Note: the PDK is modified. The flow below ran on ASAP7 with modified .lib files, in which the cells' delays, pin capacitances and power were randomly rescaled. The results are therefore not those of the original ASAP7. The other PDK files (.lef, .gds, wire RC) are unchanged.

$ cat src/rtl/regfile_wb_arbiter_if.sv
// Writeback bus between the ALU/load requesters, the decode scoreboard port and the arbiter.
interface regfile_wb_arbiter_if #(
  parameter int unsigned DATA_W = 16,
  parameter int unsigned ADR_W  = 2
);
  localparam int unsigned NREG = 2 ** ADR_W;

  logic              alu_valid;
  logic [ADR_W-1:0]  alu_adr;
  logic [DATA_W-1:0] alu_data;
  logic              alu_ready;

  logic              mem_valid;
  logic [ADR_W-1:0]  mem_adr;
  logic [DATA_W-1:0] mem_data;
  logic              mem_ready;

  logic              issue_en;
  logic [ADR_W-1:0]  issue_adr;

  logic [NREG-1:0]   busy;
  logic              rf_write_en;
  logic [ADR_W-1:0]  rf_write_adr;
  logic [DATA_W-1:0] rf_write_data;
  logic              grant_src;
  logic              wb_unexpected;

  // Requester / environment side.
  modport master (
    output alu_valid, alu_adr, alu_data,
    output mem_valid, mem_adr, mem_data,
    output issue_en, issue_adr,
    input  alu_ready, mem_ready,
    input  busy, rf_write_en, rf_write_adr, rf_write_data, grant_src, wb_unexpected
  );

  // Arbiter side.
  modport slave (
    input  alu_valid, alu_adr, alu_data,
    input  mem_valid, mem_adr, mem_data,
    input  issue_en, issue_adr,
    output alu_ready, mem_ready,
    output busy, rf_write_en, rf_write_adr, rf_write_data, grant_src, wb_unexpected
  );
endinterface

$ cat src/rtl/regfile_wb_arbiter.sv
// Register-file writeback arbiter: round-robin between ALU and load unit, registered write port,
// per-register pending-write scoreboard and a sticky unexpected-writeback flag.
module regfile_wb_arbiter #(
  parameter int unsigned DATA_W = 16,
  parameter int unsigned ADR_W  = 2
) (
  input logic               clk_i,
  input logic               rst_ni,
  regfile_wb_arbiter_if.slave bus
);
  localparam int unsigned NREG = 2 ** ADR_W;

  logic              alu_rdy, mem_rdy, xfer;
  logic [ADR_W-1:0]  gnt_adr;
  logic [DATA_W-1:0] gnt_data;

  logic              prio_q, prio_d;
  logic [NREG-1:0]   busy_q, busy_d;
  logic              we_q, we_d;
  logic [ADR_W-1:0]  wadr_q, wadr_d;
  logic [DATA_W-1:0] wdata_q, wdata_d;
  logic              src_q, src_d;
  logic              unexp_q, unexp_d;

  // Grant: lone requester wins; on contention prio_q picks (0 ALU, 1 load). Nothing while in reset.
  always_comb begin
    alu_rdy = 1'b0;
    mem_rdy = 1'b0;
    if (rst_ni) begin
      if (bus.alu_valid && (!bus.mem_valid || !prio_q)) begin
        alu_rdy = 1'b1;
      end else if (bus.mem_valid) begin
        mem_rdy = 1'b1;
      end
    end
  end

  assign xfer     = alu_rdy | mem_rdy;
  assign gnt_adr  = mem_rdy ? bus.mem_adr  : bus.alu_adr;
  assign gnt_data = mem_rdy ? bus.mem_data : bus.alu_data;

  // Next-state for write port, priority pointer and scoreboard.
  always_comb begin
    prio_d  = prio_q;
    busy_d  = busy_q;
    we_d    = xfer;
    wadr_d  = wadr_q;
    wdata_d = wdata_q;
    src_d   = src_q;
    unexp_d = unexp_q;
    if (xfer) begin
      prio_d  = ~mem_rdy;
      wadr_d  = gnt_adr;
      wdata_d = gnt_data;
      src_d   = mem_rdy;
      busy_d[gnt_adr] = 1'b0;
      if (!busy_q[gnt_adr]) begin
        unexp_d = 1'b1;
      end
    end
    // Applied after the clear so a same-register issue keeps the bit set.
    if (bus.issue_en) begin
      busy_d[bus.issue_adr] = 1'b1;
    end
  end

  // State registers, cleared asynchronously.
  always_ff @(posedge clk_i or negedge rst_ni) begin
    if (!rst_ni) begin
      prio_q  <= 1'b0;
      busy_q  <= '0;
      we_q    <= 1'b0;
      wadr_q  <= '0;
      wdata_q <= '0;
      src_q   <= 1'b0;
      unexp_q <= 1'b0;
    end else begin
      prio_q  <= prio_d;
      busy_q  <= busy_d;
      we_q    <= we_d;
      wadr_q  <= wadr_d;
      wdata_q <= wdata_d;
      src_q   <= src_d;
      unexp_q <= unexp_d;
    end
  end

  assign bus.alu_ready     = alu_rdy;
  assign bus.mem_ready     = mem_rdy;
  assign bus.busy          = busy_q;
  assign bus.rf_write_en   = we_q;
  assign bus.rf_write_adr  = wadr_q;
  assign bus.rf_write_data = wdata_q;
  assign bus.grant_src     = src_q;
  assign bus.wb_unexpected = unexp_q;
endmodule

$ cat src/flat_wrapper.sv
// flat-port wrapper written by rule: the top's interface ports become plain ports
module regfile_wb_arbiter_flat 
#(
  parameter int unsigned DATA_W = 16,
  parameter int unsigned ADR_W  = 2
)
  (clk_i, rst_ni, bus_alu_valid, bus_alu_adr, bus_alu_data, bus_mem_valid, bus_mem_adr, bus_mem_data, bus_issue_en, bus_issue_adr, bus_alu_ready, bus_mem_ready, bus_busy, bus_rf_write_en, bus_rf_write_adr, bus_rf_write_data, bus_grant_src, bus_wb_unexpected);
  regfile_wb_arbiter_if #(.DATA_W(DATA_W), .ADR_W(ADR_W)) bus_i ();
  input logic clk_i;
  input logic rst_ni;
  input wire logic [$bits(bus_i.alu_valid)-1:0] bus_alu_valid;
  input wire logic [$bits(bus_i.alu_adr)-1:0] bus_alu_adr;
  input wire logic [$bits(bus_i.alu_data)-1:0] bus_alu_data;
  input wire logic [$bits(bus_i.mem_valid)-1:0] bus_mem_valid;
  input wire logic [$bits(bus_i.mem_adr)-1:0] bus_mem_adr;
  input wire logic [$bits(bus_i.mem_data)-1:0] bus_mem_data;
  input wire logic [$bits(bus_i.issue_en)-1:0] bus_issue_en;
  input wire logic [$bits(bus_i.issue_adr)-1:0] bus_issue_adr;
  output wire logic [$bits(bus_i.alu_ready)-1:0] bus_alu_ready;
  output wire logic [$bits(bus_i.mem_ready)-1:0] bus_mem_ready;
  output wire logic [$bits(bus_i.busy)-1:0] bus_busy;
  output wire logic [$bits(bus_i.rf_write_en)-1:0] bus_rf_write_en;
  output wire logic [$bits(bus_i.rf_write_adr)-1:0] bus_rf_write_adr;
  output wire logic [$bits(bus_i.rf_write_data)-1:0] bus_rf_write_data;
  output wire logic [$bits(bus_i.grant_src)-1:0] bus_grant_src;
  output wire logic [$bits(bus_i.wb_unexpected)-1:0] bus_wb_unexpected;
  assign bus_i.alu_valid = bus_alu_valid;
  assign bus_i.alu_adr = bus_alu_adr;
  assign bus_i.alu_data = bus_alu_data;
  assign bus_i.mem_valid = bus_mem_valid;
  assign bus_i.mem_adr = bus_mem_adr;
  assign bus_i.mem_data = bus_mem_data;
  assign bus_i.issue_en = bus_issue_en;
  assign bus_i.issue_adr = bus_issue_adr;
  assign bus_alu_ready = bus_i.alu_ready;
  assign bus_mem_ready = bus_i.mem_ready;
  assign bus_busy = bus_i.busy;
  assign bus_rf_write_en = bus_i.rf_write_en;
  assign bus_rf_write_adr = bus_i.rf_write_adr;
  assign bus_rf_write_data = bus_i.rf_write_data;
  assign bus_grant_src = bus_i.grant_src;
  assign bus_wb_unexpected = bus_i.wb_unexpected;
  regfile_wb_arbiter #(.DATA_W(DATA_W), .ADR_W(ADR_W)) u_core (.clk_i(clk_i), .rst_ni(rst_ni), .bus(bus_i));
endmodule
$ cat config.mk
export PLATFORM = asap7
export DESIGN_NAME = regfile_wb_arbiter_flat
export DESIGN_NICKNAME = d
export VERILOG_FILES = /design/src/rtl/regfile_wb_arbiter_if.sv /design/src/rtl/regfile_wb_arbiter.sv /design/src/flat_wrapper.sv
export SDC_FILE = /design/constraint.sdc
export NUM_CORES = 1
export LEC_CHECK = 0
export BUFFER_PORTS_ARGS = -buffer_cell BUFx4_ASAP7_75t_R
export CAP_MARGIN = 25
export CORE_MARGIN = 1
export CORE_UTILIZATION = 50
export CORNER = TC
export DETAILED_ROUTE_END_ITERATION = 10
export PLACE_DENSITY = 0.85
export REMOVE_ABC_BUFFERS = 1
export SLEW_MARGIN = 20
export SYNTH_ARGS = -nofsm -noshare
export SYNTH_HDL_FRONTEND = slang
export SYNTH_SLANG_ARGS = --single-unit
export TC_NLDM_LIB_FILES = /design/modified/asap7sc7p5t_AO_RVT_TT_nldm_211120.lib /design/modified/asap7sc7p5t_INVBUF_RVT_TT_nldm_220122.lib /design/modified/asap7sc7p5t_OA_RVT_TT_nldm_211120.lib /design/modified/asap7sc7p5t_SIMPLE_RVT_TT_nldm_211120.lib /design/modified/asap7sc7p5t_SEQ_RVT_TT_nldm_220123.lib
$ cat constraint.sdc
# times in ps, capacitances in fF
create_clock -name clk_i -period 940 [get_ports clk_i]
set_clock_uncertainty 15 [all_clocks]
set_input_delay 235 -clock clk_i [delete_from_list [all_inputs] [get_ports clk_i]]
set_output_delay 235 -clock clk_i [all_outputs]
set_load 2 [all_outputs]
$ cat asap7_excerpts/config.mk
# Excerpt of asap7/config.mk
# A value set with ?= is a default, which the design's own settings replace.
export DONT_USE_CELLS          = *x1p*_ASAP7* *xp*_ASAP7*
export DONT_USE_CELLS          += SDF* ICG*
export IO_PLACER_H             ?= M4
export IO_PLACER_V             ?= M5
export PLACE_DENSITY ?= 0.60
export MIN_ROUTING_LAYER       ?= M2
export MIN_CLK_ROUTING_LAYER   ?= M4
export MAX_ROUTING_LAYER       ?= M7
$ cat asap7_excerpts/tech.lef
# Excerpt of asap7/lef/asap7_tech_1x_201209.lef
LAYER M1
  TYPE ROUTING ;
  DIRECTION VERTICAL ;
  PITCH 0.036 ;
  WIDTH 0.018 ;
END M1
LAYER M2
  TYPE ROUTING ;
  DIRECTION HORIZONTAL ;
  WIDTH 0.018 ;
  PITCH 0.045 0.036 ;
END M2
LAYER M3
  TYPE ROUTING ;
  DIRECTION VERTICAL ;
  PITCH 0.036 ;
  WIDTH 0.018 ;
END M3
LAYER M4
  TYPE ROUTING ;
  DIRECTION HORIZONTAL ;
  PITCH 0.048 ;
  WIDTH 0.024 ;
END M4
LAYER M5
  TYPE ROUTING ;
  DIRECTION VERTICAL ;
  PITCH 0.048 ;
  WIDTH 0.024 ;
END M5
LAYER M6
  TYPE ROUTING ;
  DIRECTION HORIZONTAL ;
  PITCH 0.064 ;
  WIDTH 0.032 ;
END M6
LAYER M7
  TYPE ROUTING ;
  DIRECTION VERTICAL ;
  PITCH 0.064 ;
  WIDTH 0.032 ;
  TYPE ROUTING ;
  DIRECTION VERTICAL ;
END M7
# Excerpt of asap7/lef/asap7sc7p5t_28_R_1x_220121a.lef
SITE asap7sc7p5t
  CLASS CORE ;
  SIZE 0.054 BY 0.270 ;
END asap7sc7p5t
$ cat asap7_excerpts/setRC.tcl
# Excerpt of asap7/setRC.tcl
# Resistance in kohm and capacitance in fF, per um of wire. Final timing uses extracted values instead.
set_layer_rc -layer M2 -resistance 4.62311E-02 -capacitance 1.84542E-01
set_layer_rc -layer M3 -resistance 3.63251E-02 -capacitance 1.53955E-01
set_layer_rc -layer M4 -resistance 2.03083E-02 -capacitance 1.89434E-01
set_layer_rc -layer M5 -resistance 1.93005E-02 -capacitance 1.71593E-01
set_layer_rc -layer M6 -resistance 1.18619E-02 -capacitance 1.76146E-01
set_layer_rc -layer M7 -resistance 1.25311E-02 -capacitance 1.47030E-01
set_wire_rc -signal -resistance 3.23151E-02 -capacitance 1.73323E-01
set_wire_rc -clock -resistance 5.13971E-02 -capacitance 1.44549E-01
$ cat asap7_excerpts/modified/cells.lib
/* modified .lib: these are not the original PDK's values */
/* Excerpt of the modified library that the flow read. It holds, for a selection of cell families,
   the type with the most instances after synthesis of run 1. Some cells of the worst setup path
   after synthesis of run 1 are included. Some of that path's arcs have their delay table, with only
   the index points near the path's slews and loads. Further tables are examples, with their first
   few index points only. Units and nominal conditions, the same in each file, are given once.
   Everything else is left out. */
/* /design/modified/asap7sc7p5t_AO_RVT_TT_nldm_211120.lib (modified) */
library (asap7sc7p5t_AO_RVT_TT_nldm_211120) {
  delay_model : table_lookup;
  capacitive_load_unit (1,ff);
  leakage_power_unit : "1pW";
  time_unit : "1ps";
  voltage_unit : "1V";
  input_threshold_pct_fall : 50;
  input_threshold_pct_rise : 50;
  nom_voltage : 0.7;
  output_threshold_pct_fall : 50;
  output_threshold_pct_rise : 50;
  slew_lower_threshold_pct_fall : 10;
  slew_lower_threshold_pct_rise : 10;
  slew_upper_threshold_pct_fall : 90;
  slew_upper_threshold_pct_rise : 90;
  lu_table_template (delay_template_7x7_x1) {
    variable_1 : input_net_transition;
    variable_2 : total_output_net_capacitance;
  }
  power_lut_template (power_template_7x7_x1) {
    variable_1 : input_transition_time;
    variable_2 : total_output_net_capacitance;
  }
  cell (AO222x2_ASAP7_75t_R) {
    area : 0.17496;
    leakage_power () {
      value : 262.527;
    }
    pin (Y) {
      direction : output;
      function : "(A1 * A2) + (B1 * B2) + (C1 * C2)";
      max_capacitance : 92.16;
      timing () {
        related_pin : "A1";
        timing_sense : positive_unate;
        timing_type : combinational;
        cell_rise (delay_template_7x7_x1) {
          index_1 ("5, 10, 20");
          index_2 ("1.44, 2.88");
          values ( \
            "34.3236, 39.7209", \
            "36.2666, 41.6591", \
            "40.5445, 45.9256" \
          );
        }
      }
      internal_power () {
        related_pin : "C2";
        when : "(!A1 * !A2 * !B1 * !B2 * C1)";
        rise_power (power_template_7x7_x1) {
          index_1 ("5, 10");
          index_2 ("1.44, 2.88, 5.76");
          values ( \
            "0.175501, 0.183092, 0.191755", \
            "0.173318, 0.180558, 0.189063" \
          );
        }
      }
    }
    pin (A1) {
      direction : input;
      capacitance : 0.498643;
    }
    pin (A2) {
      direction : input;
      capacitance : 0.468346;
    }
    pin (B1) {
      direction : input;
      capacitance : 0.495402;
    }
    pin (B2) {
      direction : input;
      capacitance : 0.454132;
    }
    pin (C1) {
      direction : input;
      capacitance : 0.536121;
    }
    pin (C2) {
      direction : input;
      capacitance : 0.496666;
    }
  }
}
/* /design/modified/asap7sc7p5t_INVBUF_RVT_TT_nldm_220122.lib (modified) */
library (asap7sc7p5t_INVBUF_RVT_TT_nldm_211120) {
  lu_table_template (delay_template_7x7_x1) {
    variable_1 : input_net_transition;
    variable_2 : total_output_net_capacitance;
  }
  power_lut_template (power_template_7x7_x1) {
    variable_1 : input_transition_time;
    variable_2 : total_output_net_capacitance;
  }
  cell (BUFx2_ASAP7_75t_R) {
    area : 0.0729;
    leakage_power () {
      value : 129.605;
    }
    pin (Y) {
      direction : output;
      function : "A";
      max_capacitance : 92.16;
      timing () {
        related_pin : "A";
        timing_sense : positive_unate;
        timing_type : combinational;
        cell_fall (delay_template_7x7_x1) {
          index_1 ("5, 10, 20, 40");
          index_2 ("2.88, 5.76, 11.52, 23.04");
          values ( \
            "22.8088, 28.3873, 38.6462, 58.6113", \
            "24.6182, 30.1974, 40.4568, 60.4585", \
            "28.4282, 33.9364, 44.304, 64.2958", \
            "35.4269, 41.028, 51.3288, 71.2317" \
          );
        }
      }
    }
    pin (A) {
      direction : input;
      capacitance : 0.544965;
    }
  }
  cell (INVx1_ASAP7_75t_R) {
    area : 0.04374;
    leakage_power () {
      value : 54.2283;
    }
    pin (Y) {
      direction : output;
      function : "!A";
      max_capacitance : 46.08;
      timing () {
        related_pin : "A";
        timing_sense : negative_unate;
        timing_type : combinational;
        cell_fall (delay_template_7x7_x1) {
          index_1 ("5, 10");
          index_2 ("0.72, 1.44, 2.88, 5.76");
          values ( \
            "9.42813, 13.1821, 20.5326, 35.2052", \
            "12.1094, 15.9506, 23.2938, 37.9142" \
          );
        }
      }
      internal_power () {
        related_pin : "A";
        rise_power (power_template_7x7_x1) {
          index_1 ("5, 10, 20");
          index_2 ("0.72, 1.44");
          values ( \
            "0.205463, 0.210839", \
            "0.196441, 0.201512", \
            "0.193277, 0.196483" \
          );
        }
      }
    }
    pin (A) {
      direction : input;
      capacitance : 0.539337;
    }
  }
}
/* /design/modified/asap7sc7p5t_OA_RVT_TT_nldm_211120.lib (modified) */
library (asap7sc7p5t_OA_RVT_TT_nldm_211120) {
  lu_table_template (delay_template_7x7_x1) {
    variable_1 : input_net_transition;
    variable_2 : total_output_net_capacitance;
  }
  cell (OA211x2_ASAP7_75t_R) {
    area : 0.11664;
    pin (Y) {
      direction : output;
      function : "(A1 * B * C) + (A2 * B * C)";
      max_capacitance : 92.16;
      timing () {
        related_pin : "A2";
        timing_sense : positive_unate;
        timing_type : combinational;
        cell_fall (delay_template_7x7_x1) {
          index_1 ("5, 10, 20");
          index_2 ("1.44, 2.88, 5.76");
          values ( \
            "32.8201, 36.9493, 43.5615", \
            "34.2025, 38.3194, 44.9183", \
            "37.2252, 41.3376, 47.9449" \
          );
        }
      }
    }
    pin (A1) {
      direction : input;
      capacitance : 0.463687;
    }
    pin (A2) {
      direction : input;
      capacitance : 0.491063;
    }
    pin (B) {
      direction : input;
      capacitance : 0.374121;
    }
    pin (C) {
      direction : input;
      capacitance : 0.384231;
    }
  }
  cell (OA21x2_ASAP7_75t_R) {
    area : 0.10206;
    leakage_power () {
      value : 250.729;
    }
    pin (Y) {
      direction : output;
      function : "(A1 * B) + (A2 * B)";
      max_capacitance : 92.16;
    }
    pin (A1) {
      direction : input;
      capacitance : 0.52695;
    }
    pin (A2) {
      direction : input;
      capacitance : 0.555646;
    }
    pin (B) {
      direction : input;
      capacitance : 0.544021;
    }
  }
}
/* /design/modified/asap7sc7p5t_SIMPLE_RVT_TT_nldm_211120.lib (modified) */
library (asap7sc7p5t_SIMPLE_RVT_TT_nldm_211120) {
  lu_table_template (delay_template_7x7_x1) {
    variable_1 : input_net_transition;
    variable_2 : total_output_net_capacitance;
  }
  cell (AND3x1_ASAP7_75t_R) {
    area : 0.08748;
    leakage_power () {
      value : 79.6004;
    }
    pin (Y) {
      direction : output;
      function : "(A * B * C)";
      max_capacitance : 46.08;
      timing () {
        related_pin : "A";
        timing_sense : positive_unate;
        timing_type : combinational;
        cell_rise (delay_template_7x7_x1) {
          index_1 ("5, 10, 20");
          index_2 ("0.72, 1.44");
          values ( \
            "26.7219, 31.3364", \
            "28.3028, 32.975", \
            "31.7994, 36.3373" \
          );
        }
      }
    }
    pin (A) {
      direction : input;
      capacitance : 0.471804;
    }
    pin (B) {
      direction : input;
      capacitance : 0.442412;
    }
    pin (C) {
      direction : input;
      capacitance : 0.441832;
    }
  }
  cell (NAND2x1_ASAP7_75t_R) {
    area : 0.08748;
    leakage_power () {
      value : 76.6378;
    }
    pin (Y) {
      direction : output;
      function : "(!A) + (!B)";
      max_capacitance : 46.08;
      timing () {
        related_pin : "A";
        timing_sense : negative_unate;
        timing_type : combinational;
        cell_rise (delay_template_7x7_x1) {
          index_1 ("5, 10");
          index_2 ("0.72, 1.44, 2.88");
          values ( \
            "9.33939, 12.0072, 17.2105", \
            "10.8833, 13.6386, 18.8246" \
          );
        }
      }
    }
    pin (A) {
      direction : input;
      capacitance : 0.940674;
    }
    pin (B) {
      direction : input;
      capacitance : 0.940814;
    }
  }
  cell (NOR2x1_ASAP7_75t_R) {
    area : 0.08748;
    leakage_power () {
      value : 75.4978;
    }
    pin (Y) {
      direction : output;
      function : "(!A * !B)";
      max_capacitance : 46.08;
      timing () {
        related_pin : "A";
        timing_sense : negative_unate;
        timing_type : combinational;
        cell_rise (delay_template_7x7_x1) {
          index_1 ("5, 10");
          index_2 ("0.72, 1.44, 2.88");
          values ( \
            "11.5852, 15.0874, 21.9867", \
            "13.4621, 16.9919, 23.9271" \
          );
        }
      }
    }
    pin (A) {
      direction : input;
      capacitance : 0.981333;
    }
    pin (B) {
      direction : input;
      capacitance : 0.996836;
    }
  }
  cell (OR3x2_ASAP7_75t_R) {
    area : 0.10206;
    leakage_power () {
      value : 125.804;
    }
    pin (Y) {
      direction : output;
      function : "(A) + (B) + (C)";
      max_capacitance : 92.16;
      timing () {
        related_pin : "A";
        timing_sense : positive_unate;
        timing_type : combinational;
        cell_rise (delay_template_7x7_x1) {
          index_1 ("5, 10");
          index_2 ("1.44, 2.88");
          values ( \
            "26.5399, 32.1567", \
            "29.5923, 35.1977" \
          );
        }
      }
    }
    pin (A) {
      direction : input;
      capacitance : 0.496826;
    }
    pin (B) {
      direction : input;
      capacitance : 0.462934;
    }
    pin (C) {
      direction : input;
      capacitance : 0.487595;
    }
  }
  cell (TIEHIx1_ASAP7_75t_R) {
    area : 0.04374;
    leakage_power () {
      value : 1.02589;
    }
    pin (H) {
      direction : output;
      function : "1";
    }
  }
}
/* /design/modified/asap7sc7p5t_SEQ_RVT_TT_nldm_220123.lib (modified) */
library (asap7sc7p5t_SEQ_RVT_TT_nldm_220123) {
  lu_table_template (delay_template_7x7) {
    variable_1 : input_net_transition;
    variable_2 : total_output_net_capacitance;
  }
  power_lut_template (passive_power_template_7x1) {
    variable_1 : input_transition_time;
  }
  cell (DFFASRHQNx1_ASAP7_75t_R) {
    area : 0.37908;
    leakage_power () {
      value : 245.272;
    }
    pin (QN) {
      direction : output;
      function : "IQN";
      max_capacitance : 46.08;
      timing () {
        related_pin : "CLK";
        timing_sense : non_unate;
        timing_type : rising_edge;
        cell_rise (delay_template_7x7) {
          index_1 ("5, 10");
          index_2 ("0.72, 1.44");
          values ( \
            "49.7474, 54.7784", \
            "51.4204, 56.4497" \
          );
        }
      }
    }
    pin (CLK) {
      direction : input;
      capacitance : 0.45827;
      internal_power () {
        when : "(!D * !RESETN * !SETN * !QN)";
        rise_power (passive_power_template_7x1) {
          index_1 ("5, 10");
          values ( \
            "0.325757, 0.322212" \
          );
        }
      }
    }
    pin (D) {
      direction : input;
      capacitance : 0.556062;
    }
    pin (RESETN) {
      direction : input;
      capacitance : 0.732392;
    }
    pin (SETN) {
      direction : input;
      capacitance : 1.06866;
    }
    ff (IQN,IQNN) {
      clear : "!SETN";
      clocked_on : "CLK";
      next_state : "!D";
      preset : "!RESETN";
    }
  }
}
The following results are with the modified .lib, not the original.
* Use of the excerpt's cells after synthesis of run 1
** Instances and area
- INVx1 :: count 32, area 1.400 µm²
- DFFASRHQNx1 :: count 26, area 9.856 µm²
- AO222x2 :: count 15, area 2.624 µm²
- BUFx2 :: count 9, area 0.656 µm²
- NAND2x1 :: count 8, area 0.700 µm²
- OA21x2 :: count 4, area 0.408 µm²
- AND3x1 :: count 4, area 0.350 µm²
- OA211x2 :: count 2, area 0.233 µm²
- OR3x2 :: count 1, area 0.102 µm²
- NOR2x1 :: count 1, area 0.087 µm²
- TIEHIx1 :: count 1, area 0.044 µm²
- types not in the excerpt (9) :: count 18, area 2.041 µm²
- total :: count 121, area 18.502 µm²

* Slew, load and delay along the worst setup path after synthesis of run 1
Ideal clock, no wire load.
** Launch
- Kind :: in2out
- Arrival at the input port :: 235.0 ps
** Arc by arc
- INVx1 :: arc A -> Y, edges rise -> fall, slew at the input 0.0 ps, fanout 3, output load 1.54 fF, cell delay 10.9 ps, arrival at the output 245.9 ps
- OA211x2 :: arc A2 -> Y, edges fall -> fall, slew at the input 17.9 ps, fanout 1, output load 0.54 fF, cell delay 34.0 ps, arrival at the output 279.9 ps
- BUFx2 :: arc A -> Y, edges fall -> fall, slew at the input 13.0 ps, fanout 9, output load 4.80 fF, cell delay 29.5 ps, arrival at the output 309.4 ps
- BUFx2 :: arc A -> Y, edges fall -> fall, slew at the input 21.8 ps, fanout 10, output load 6.27 fF, cell delay 35.5 ps, arrival at the output 344.9 ps
** End of the path
- Arrival :: 344.9 ps
- Required time :: 690.0 ps
- Slack :: 345.1 ps

The following results are with the modified .lib, not the original.
==> reports/results.tsv, run 1 <==
metric	value	unit
whs	42.9	ps
m4_length	48	um
path_delay_family	buffers and inverters	
routed-wl-m3	200	um
root_buffer	BUFx2	
max_freq	1500	MHz
synth-seq-cells	26	
outcome	complete, no violations	
final_net_count	254	
drive_gt1_share	47.6	%
synth_area_per_cell	0.153	sq um
yosys.area.top_type	DFFASRHQNx1	
netlist-cell-type-count	20	
holdBufCountCts	0	
period_share	71.0	%
p_per_area	4020	nW/um^2
worstSetupEndpointType	output port	
drt_iter0_drc	30	
rsz0062_at_grt	false	
leakage	0.0192	uW
synth_top_area_share	53.3	%
worst_slew_pin_slew	154	ps
max_cap_viol_count	0	
clk_latency	52	ps
max_stage_delay	79	ps
avgViaCountPerCell	6.02	
grt_use_total	8.31	%
cp_cell_sequence	BUFx4, OA211x2, BUFx4	
wirelength	424	um
synthCells	121	
path_class	input port to output port	
die-height	8.08	um
synth_seq_area_share	53.3	%
required	690	ps
synthTopCellsByArea	DFFASRHQNx1 (53%), AO222x2 (14%), INVx1 (7.6%)	
clk_path_buf_depth	2	
cts_tree	done	
clock_sinks	26	
layout_commonest_cell	BUFx4	
crit_fanout	32	
synth-main-ff-cell	DFFASRHQNx1	
std_cell_rows	22	
grt.overflow.total	0	
final_cell_mix	BUFx4 (69), INVx1 (32), DFFASRHQNx1 (26), TIEHIx1 (26), AO222x2 (15)	
hp-class	flip-flop to flip-flop	
tns	0	ps
cts.clk_slew.worst_paths	43	ps
finalMaxSlewViolations	0	
grt_max_degree	33	
drc	0	
ys_warn_count	1	
start_kind	input port	
grt_pass1_vias	1500	
ant_nets	0	
cp_data_arrival_time	417	ps
cts_buffers	3	
cts_resized	0	
async_reset_ff_share	100	%
critPathMostFrequentCell	BUFx4	
wl_per_cell	1.67	um
cts_max_level	1	
slew_headroom	51.8	%
grt_pass1_wl	693	um
num_antenna_cells	0	
critPathBufInv	2	
io_pins	70	
dp_hpwl	349	um
fin_util	77.0	%
first_pass_iters	3	
period_needed	667	ps
syn_to_final_growth	49.5	%
cts_setup_buffers	0	
slowest_stage	OA211x2	
dp_slack	278	ps
vias	1530	
die-area	65.3	sq um
start_util	51.5	%
die_w	8.08	um
portBuffers	69	
setup_violations	0	
gp_congestion	0.515	
ir_drop	1.29	mV
hold_viol_final	0	
netlist_area	18.5	sq um
coreArea	35.9	sq um
m2Wirelength	145	um
worst_slack	273	ps
-- worst reg2reg max path: stages, from the launching register on --
cell	delay, ps
DFFASRHQNx1	81
OA211x2	63
NOR2x1	89
AO32x1	65
AO21x1	25
-- registers in the layout (all words and copies together), names as in the netlist --
register                  flops
u_core.bus.grant_src          1
u_core.bus.wb_unexpected      1
u_core.bus.rf_write_adr       2
u_core.bus.rf_write_en        1
u_core.prio_q                 1
u_core.bus.rf_write_data     16
u_core.bus.busy               4
-- area by class of cell --
cell class              count  area [sq um]
clock buffers               4         0.394
fillers                   188          8.27
inverters                  33          1.46
multi-input cells          52          6.49
flip-flops and latches     26          9.86
well taps                  44          1.28
tie cells                  26          1.14
repair buffers             69          7.04
-- metal layers --
metal / vias to the layer above / track usage, % / part of all wire, %
M2: 798 / 17.5 / 34
M3: 125 / 16.1 / 47
M5: 0 / 3.64 / 7.1
M6: 0 / 0 / 0
M1: 571 / - / -
M7: - / 0 / 0
M4: 36 / 3.59 / 11
-- cell families after synthesis --
family | share of synthesized area, %
other | 0.236
buffers and inverters | 11.4
DFF | 53.3
and+or+nand+nor | 10.1
AOI/OAI and AO/OA | 25.0
-- stage by stage --
step | std cells | cell area (sq um) | power, uW
finish | 254 | 27.7 | 111
global route | 254 | 27.7 | 114
CTS | 254 | 27.7 | 112
detailed placement | 250 | 27.3 | 91.0
global placement | 250 | 27.3 | 90.5
floorplan | 137 | 18.9 | 64.5
-- report_power, final --
part           switching [uW]  internal, uW  total [uW]
Sequential               2.03          41.8        43.8
Clock                    9.14          12.2        21.4
Combinational            15.2          30.7        45.9
Total                    26.4          84.7         111
-- synthesized netlist by cell type (all sizes together), types with 2 or more instances --
cell type,instances
AO222,15
NAND2,8
AO32,6
AO21,2
BUF,9
AOI21,2
AND2,4
AND3,4
DFFASRHQN,26
OA211,2
OA21,4
INV,33
-- worst paths after layout --
kind,start,cells past startpoint,to,slack [ps]
setup / recovery,rst_ni,3,bus_alu_ready,273
hold / removal,u_core.bus.rf_write_adr[1],1,u_core.bus.rf_write_adr[1],43
min in group asynchronous,rst_ni,1,u_core.bus.rf_write_data[8],173
setup reg to reg,u_core.prio_q,4,u_core.bus.rf_write_data[10],589
hold reg to reg,u_core.bus.rf_write_adr[1],1,u_core.bus.rf_write_adr[1],43
max in group asynchronous,rst_ni,1,u_core.prio_q,709
(Power assumes the default switching activity.)
==> run 2: changes to the inputs <==
- CORE_UTILIZATION: 50 -> 43
- PLACE_DENSITY: 0.85 -> 0.78
- clock period: 940 -> 611 ps (I/O delays scaled with it)
The following results are with the modified .lib, not the original.
==> reports/results.tsv, run 2 (synthesis gave the netlist of run 1 again) <==
metric	value	unit	change
clk_latency	54	ps	+2 ps
hold_viol_final	0		unchanged
first_pass_iters	3		unchanged
grt_max_degree	33		unchanged
final_cells	256		+0.79%
cp_data_arrival_time	334	ps	-83 ps
max_stage_delay	80	ps	about the same
root_buffer	BUFx2		
slowest_stage	OA211x2		
path_delay_family	buffers and inverters		
critPathMostFrequentCell	BUFx4		
start_kind	input port		
final_cell_mix	BUFx4 (69), INVx1 (32), DFFASRHQNx1 (26), TIEHIx1 (26), AO222x2 (15)		
m4_length	51	um	+6.3%
gp_congestion	0.553		+7.5%
worst_slack	109	ps	-163 ps
cts_resized	0		unchanged
syn_to_final_growth	49.3	%	
tns	0	ps	unchanged
reg2reg_slack	259	ps	-330 ps
portBuffers	69		unchanged
wirelength	454	um	+7.1%
largest_reg_flops	16		unchanged
dp_slack	108	ps	-170 ps
drc	0		unchanged
grt_use_total	7.46	%	-0.85 points
wl_per_cell	1.77	um	+6.2%
finalMaxSlewViolations	0		unchanged
max_freq	1990	MHz	
cts.clk_slew.worst_paths	48	ps	+5 ps
clock_sinks	26		unchanged
grt_pass1_vias	1506		+0.40%
vias	1490		-2.6%
ir_drop	2.14	mV	+66%
final_net_count	254		unchanged
rsz0062_at_grt	false		
max_cap_viol_count	0		unchanged
grt_pass1_wl	723	um	+4.3%
layout_commonest_cell	BUFx4		
dp_hpwl	368	um	+5.4%
setup_violations	0		unchanged
holdBufCountCts	0		unchanged
hp-class	flip-flop to flip-flop		
p_per_area	5940	nW/um^2	+48%
outcome	complete, no violations		
cts_setup_buffers	0		unchanged
start_util	46.0	%	-5.5 points
cp_cell_sequence	BUFx4, OA211x2, BUFx4		
clk_path_buf_depth	2		unchanged
io_pins	70		unchanged
avgViaCountPerCell	5.82		-3.4%
dpl.cell_count	252		+0.80%
worstSetupEndpointType	output port		
num_antenna_cells	0		unchanged
die_w	8.56	um	+5.9%
cts_max_level	1		unchanged
grt.overflow.total	0		unchanged
cts_buffers	3		unchanged
die-height	8.56	um	+5.9%
ant_nets	0		unchanged
required	443	ps	-247 ps
fin_util	68.7	%	-8.3 points
critPathBufInv	2		unchanged
m2Wirelength	173	um	+19%
routed-wl-m3	200	um	unchanged
drt_iter0_drc	17		-43%
whs	46.3	ps	+3.46 ps
cts_tree	done		
die-area	73.3	sq um	+12%
crit_fanout	32		unchanged
period_share	82.1	%	
drive_gt1_share	47.6	%	unchanged
leakage	0.0191	uW	-0.62%
coreArea	40.2	sq um	+12%
path_class	input port to output port		
period_needed	502	ps	
worst_slew_pin_slew	154	ps	+0.0710 ps
slew_headroom	51.8	%	about the same
std_cell_rows	23		+4.5%
## run 2: changes by cell type in the layout (fill, tap and decap cells not counted), sizes merged
| cell | before | now |
|---|---|---|
| BUF | 73 | 72 |
| INV | 33 | 34 |
## run 2: power breakdown
| part | leakage (uW) | total [uW] | switching [uW] | internal, uW |
|---|---|---|---|---|
| combinational | 0.0149 | 70.6 | 23.4 | 47.2 |
| sequential | 0.00388 | 67.5 | 3.23 | 64.2 |
| clock | 0.000303 | 26.0 | 15.4 | 10.5 |
## run 2: worst paths after layout
check | start | to | cells after the start
max | rst_ni | bus_alu_ready | 3
min | u_core.bus.rf_write_adr[1] | u_core.bus.rf_write_adr[1] | 1
max reg2reg | u_core.prio_q | u_core.bus.rf_write_adr[0] | 5
min reg2reg | u_core.bus.rf_write_adr[1] | u_core.bus.rf_write_adr[1] | 1
max in group asynchronous | rst_ni | u_core.prio_q | 1
min in group asynchronous | rst_ni | u_core.bus.rf_write_data[9] | 1
## run 2: cell type report
cell class,instances,area [sq um]
sequential,26,9.86
fill,216,12.6
tie,26,1.14
tap,46,1.34
inverter,33,1.46
timing repair buffer,69,7.04
multi-input combinational,52,6.49
clock buffer,3,0.219
clock inverter,1,0.0875
## run 2: metal layers
metal / track usage (%) / part of all wire [%]
M2: 17.2 / 38
M3: 13.6 / 44
M4: 2.74 / 11
M5: 3.21 / 6.2
M6: 0 / 0
M7: 0 / 0
## run 2: metrics by stage
step           area [sq um]  power [uW]
2_1_floorplan          18.9        99.3
3_3_place_gp           27.3         139
3_5_place_dp           27.3         140
4_1_cts                27.6         165
5_1_grt                27.6         169
6_report               27.6         164
## run 2: worst register-to-register path, stage by stage, from the launching register on
cell and delay [ps]:
DFFASRHQNx1 82, OA211x2 64, NOR2x1 89, INVx2 44, NAND2x1 21, OA21x2 24
==> run 3: changes to the inputs <==
- CORE_UTILIZATION: 43 -> 47
- PLACE_DENSITY: 0.78 -> 0.8
- clock period: 611 -> 500 ps (I/O delays scaled with it)
The following results are with the modified .lib, not the original.
==> reports/results.tsv, run 3 (synthesis gave the netlist of run 1 again) <==
metric	value	unit	change
final_cells	256		unchanged
dp_hpwl	365	um	-0.68%
wl_per_cell	1.70	um	-4.2%
period_share	84.0	%	
first_pass_iters	4		+1
hp-class	flip-flop to flip-flop		
cp_data_arrival_time	280	ps	-54 ps
slew_headroom	75.3	%	+24 points
reg2reg_slack	168	ps	-91 ps
seqPwrFrac	39.3	%	-1.8 points
setup_violations	0		unchanged
crit_fanout	18		-44%
outcome	complete, no violations		
avgViaCountPerCell	6.06		+4.2%
vias	1552		+4.2%
die-area	68.5	sq um	-6.5%
drive_gt1_share	48.1	%	+0.49 points
grt_pass1_wl	674	um	-6.8%
p_switching	50.0	uW	+19%
portBuffers	69		unchanged
cts_buffers	3		unchanged
switching_share	23.8	%	-1.8 points
gp_congestion	0.518		-6.3%
start_util	50.2	%	+4.2 points
worstSetupEndpointType	output port		
grt_pass1_vias	1526		+1.3%
io_pins	70		unchanged
start_kind	input port		
combPwrFrac	41.4	%	-1.6 points
power.internal	160	uW	+31%
wirelength	435	um	-4.2%
holdBufCountCts	0		unchanged
die-height	8.27	um	-3.3%
leakage	0.0194	uW	+1.7%
root_buffer	BUFx2		
std_cell_rows	22		-4.3%
max_freq	2380	MHz	
clk_path_buf_depth	2		unchanged
clk_latency	53	ps	about the same
drc	0		unchanged
grt_max_degree	19		-42%
cts.clk_slew.worst_paths	45	ps	-3 ps
final_cell_mix	BUFx4 (69), INVx1 (32), DFFASRHQNx1 (26), TIEHIx1 (26), AO222x2 (15)		
final_net_count	256		+0.79%
cts_setup_buffers	0		unchanged
worst_slew_pin_slew	78.9	ps	-75.3 ps
path_class	input port to output port		
finalMaxSlewViolations	0		unchanged
grt_use_total	7.90	%	+0.44 points
p_per_area	7540	nW/um^2	+27%
drt_iter0_drc	26		+9
p_clk_share	19.3	%	+3.5 points
fin_util	75.5	%	+6.8 points
max_cap_viol_count	0		unchanged
die_w	8.27	um	-3.3%
clock_sinks	26		unchanged
period_needed	420	ps	
cts_resized	0		unchanged
syn_to_final_growth	50.4	%	
hold_viol_final	0		unchanged
rsz0062_at_grt	false		
largest_reg_flops	16		unchanged
dpl.cell_count	252		unchanged
layout_commonest_cell	BUFx4		
cts_max_level	1		unchanged
cts_tree	done		
coreArea	36.9	sq um	-8.3%
required	360	ps	-83 ps
tns	0	ps	unchanged
ir_drop	2.38	mV	+11%
ant_nets	0		unchanged
grt.overflow.total	0		unchanged
num_antenna_cells	0		unchanged
run 3: cell types whose count changed in the layout (fill, tap and decap cells not counted), sizes merged:
cell  delta
INV      -1
BUF      +3
run 3: layout make-up:
type,count,area (sq um)
Clock buffer,4,0.394
Fill cell,189,9.05
Inverter,33,1.46
Multi-Input combinational cell,52,6.49
Sequential cell,26,9.86
Tap cell,44,1.28
Tie cell,26,1.14
Timing Repair Buffer,71,7.22
run 3: final timing paths:
kind | cells past startpoint | start | to
min reg2reg | 1 | u_core.bus.rf_write_adr[1] | u_core.bus.rf_write_adr[1]
max reg2reg | 5 | u_core.prio_q | u_core.bus.wb_unexpected
min in group asynchronous | 1 | rst_ni | u_core.prio_q
min | 1 | u_core.bus.rf_write_adr[1] | u_core.bus.rf_write_adr[1]
max | 4 | rst_ni | bus_mem_ready
max in group asynchronous | 2 | rst_ni | u_core.bus.rf_write_data[6]
run 3: per-stage QoR:
step,instance area [sq um],hold slack [ps],setup WS (ps),power (uW)
floorplan,18.9,43.0,114,121
global placement,27.4,46.4,78.1,171
detailed placement,27.4,46.2,72.0,172
CTS,27.8,44.6,81.2,211
global route,27.8,47.4,74.7,215
finish,27.8,44.4,79.8,210
run 3: power by group through the flow:
stage               logic [uW]  registers, uW  clock network (uW)
global placement          86.3           84.8                   0
detailed placement        86.9           84.8                   0
floorplan                 37.0           84.3                   0
CTS                       87.3           82.5                41.3
finish                    86.9           82.5                40.6
global route              89.7           82.9                42.3
run 3: per-layer routing:
layer	up-vias	GRT usage [%]	part of all wire (%)	wire length, um
M7	-	0	0	0
M6	0	0	0	0
M5	0	5.61	11	50
M4	47	2.83	11	49
M3	143	14.7	46	198
M2	787	16.0	31	136
M1	575	-	-	-
run 3: worst max-delay path, stage by stage:
cell and delay [ps]:
BUFx4 37, AND2x2 40, AND2x4 36, BUFx4 37
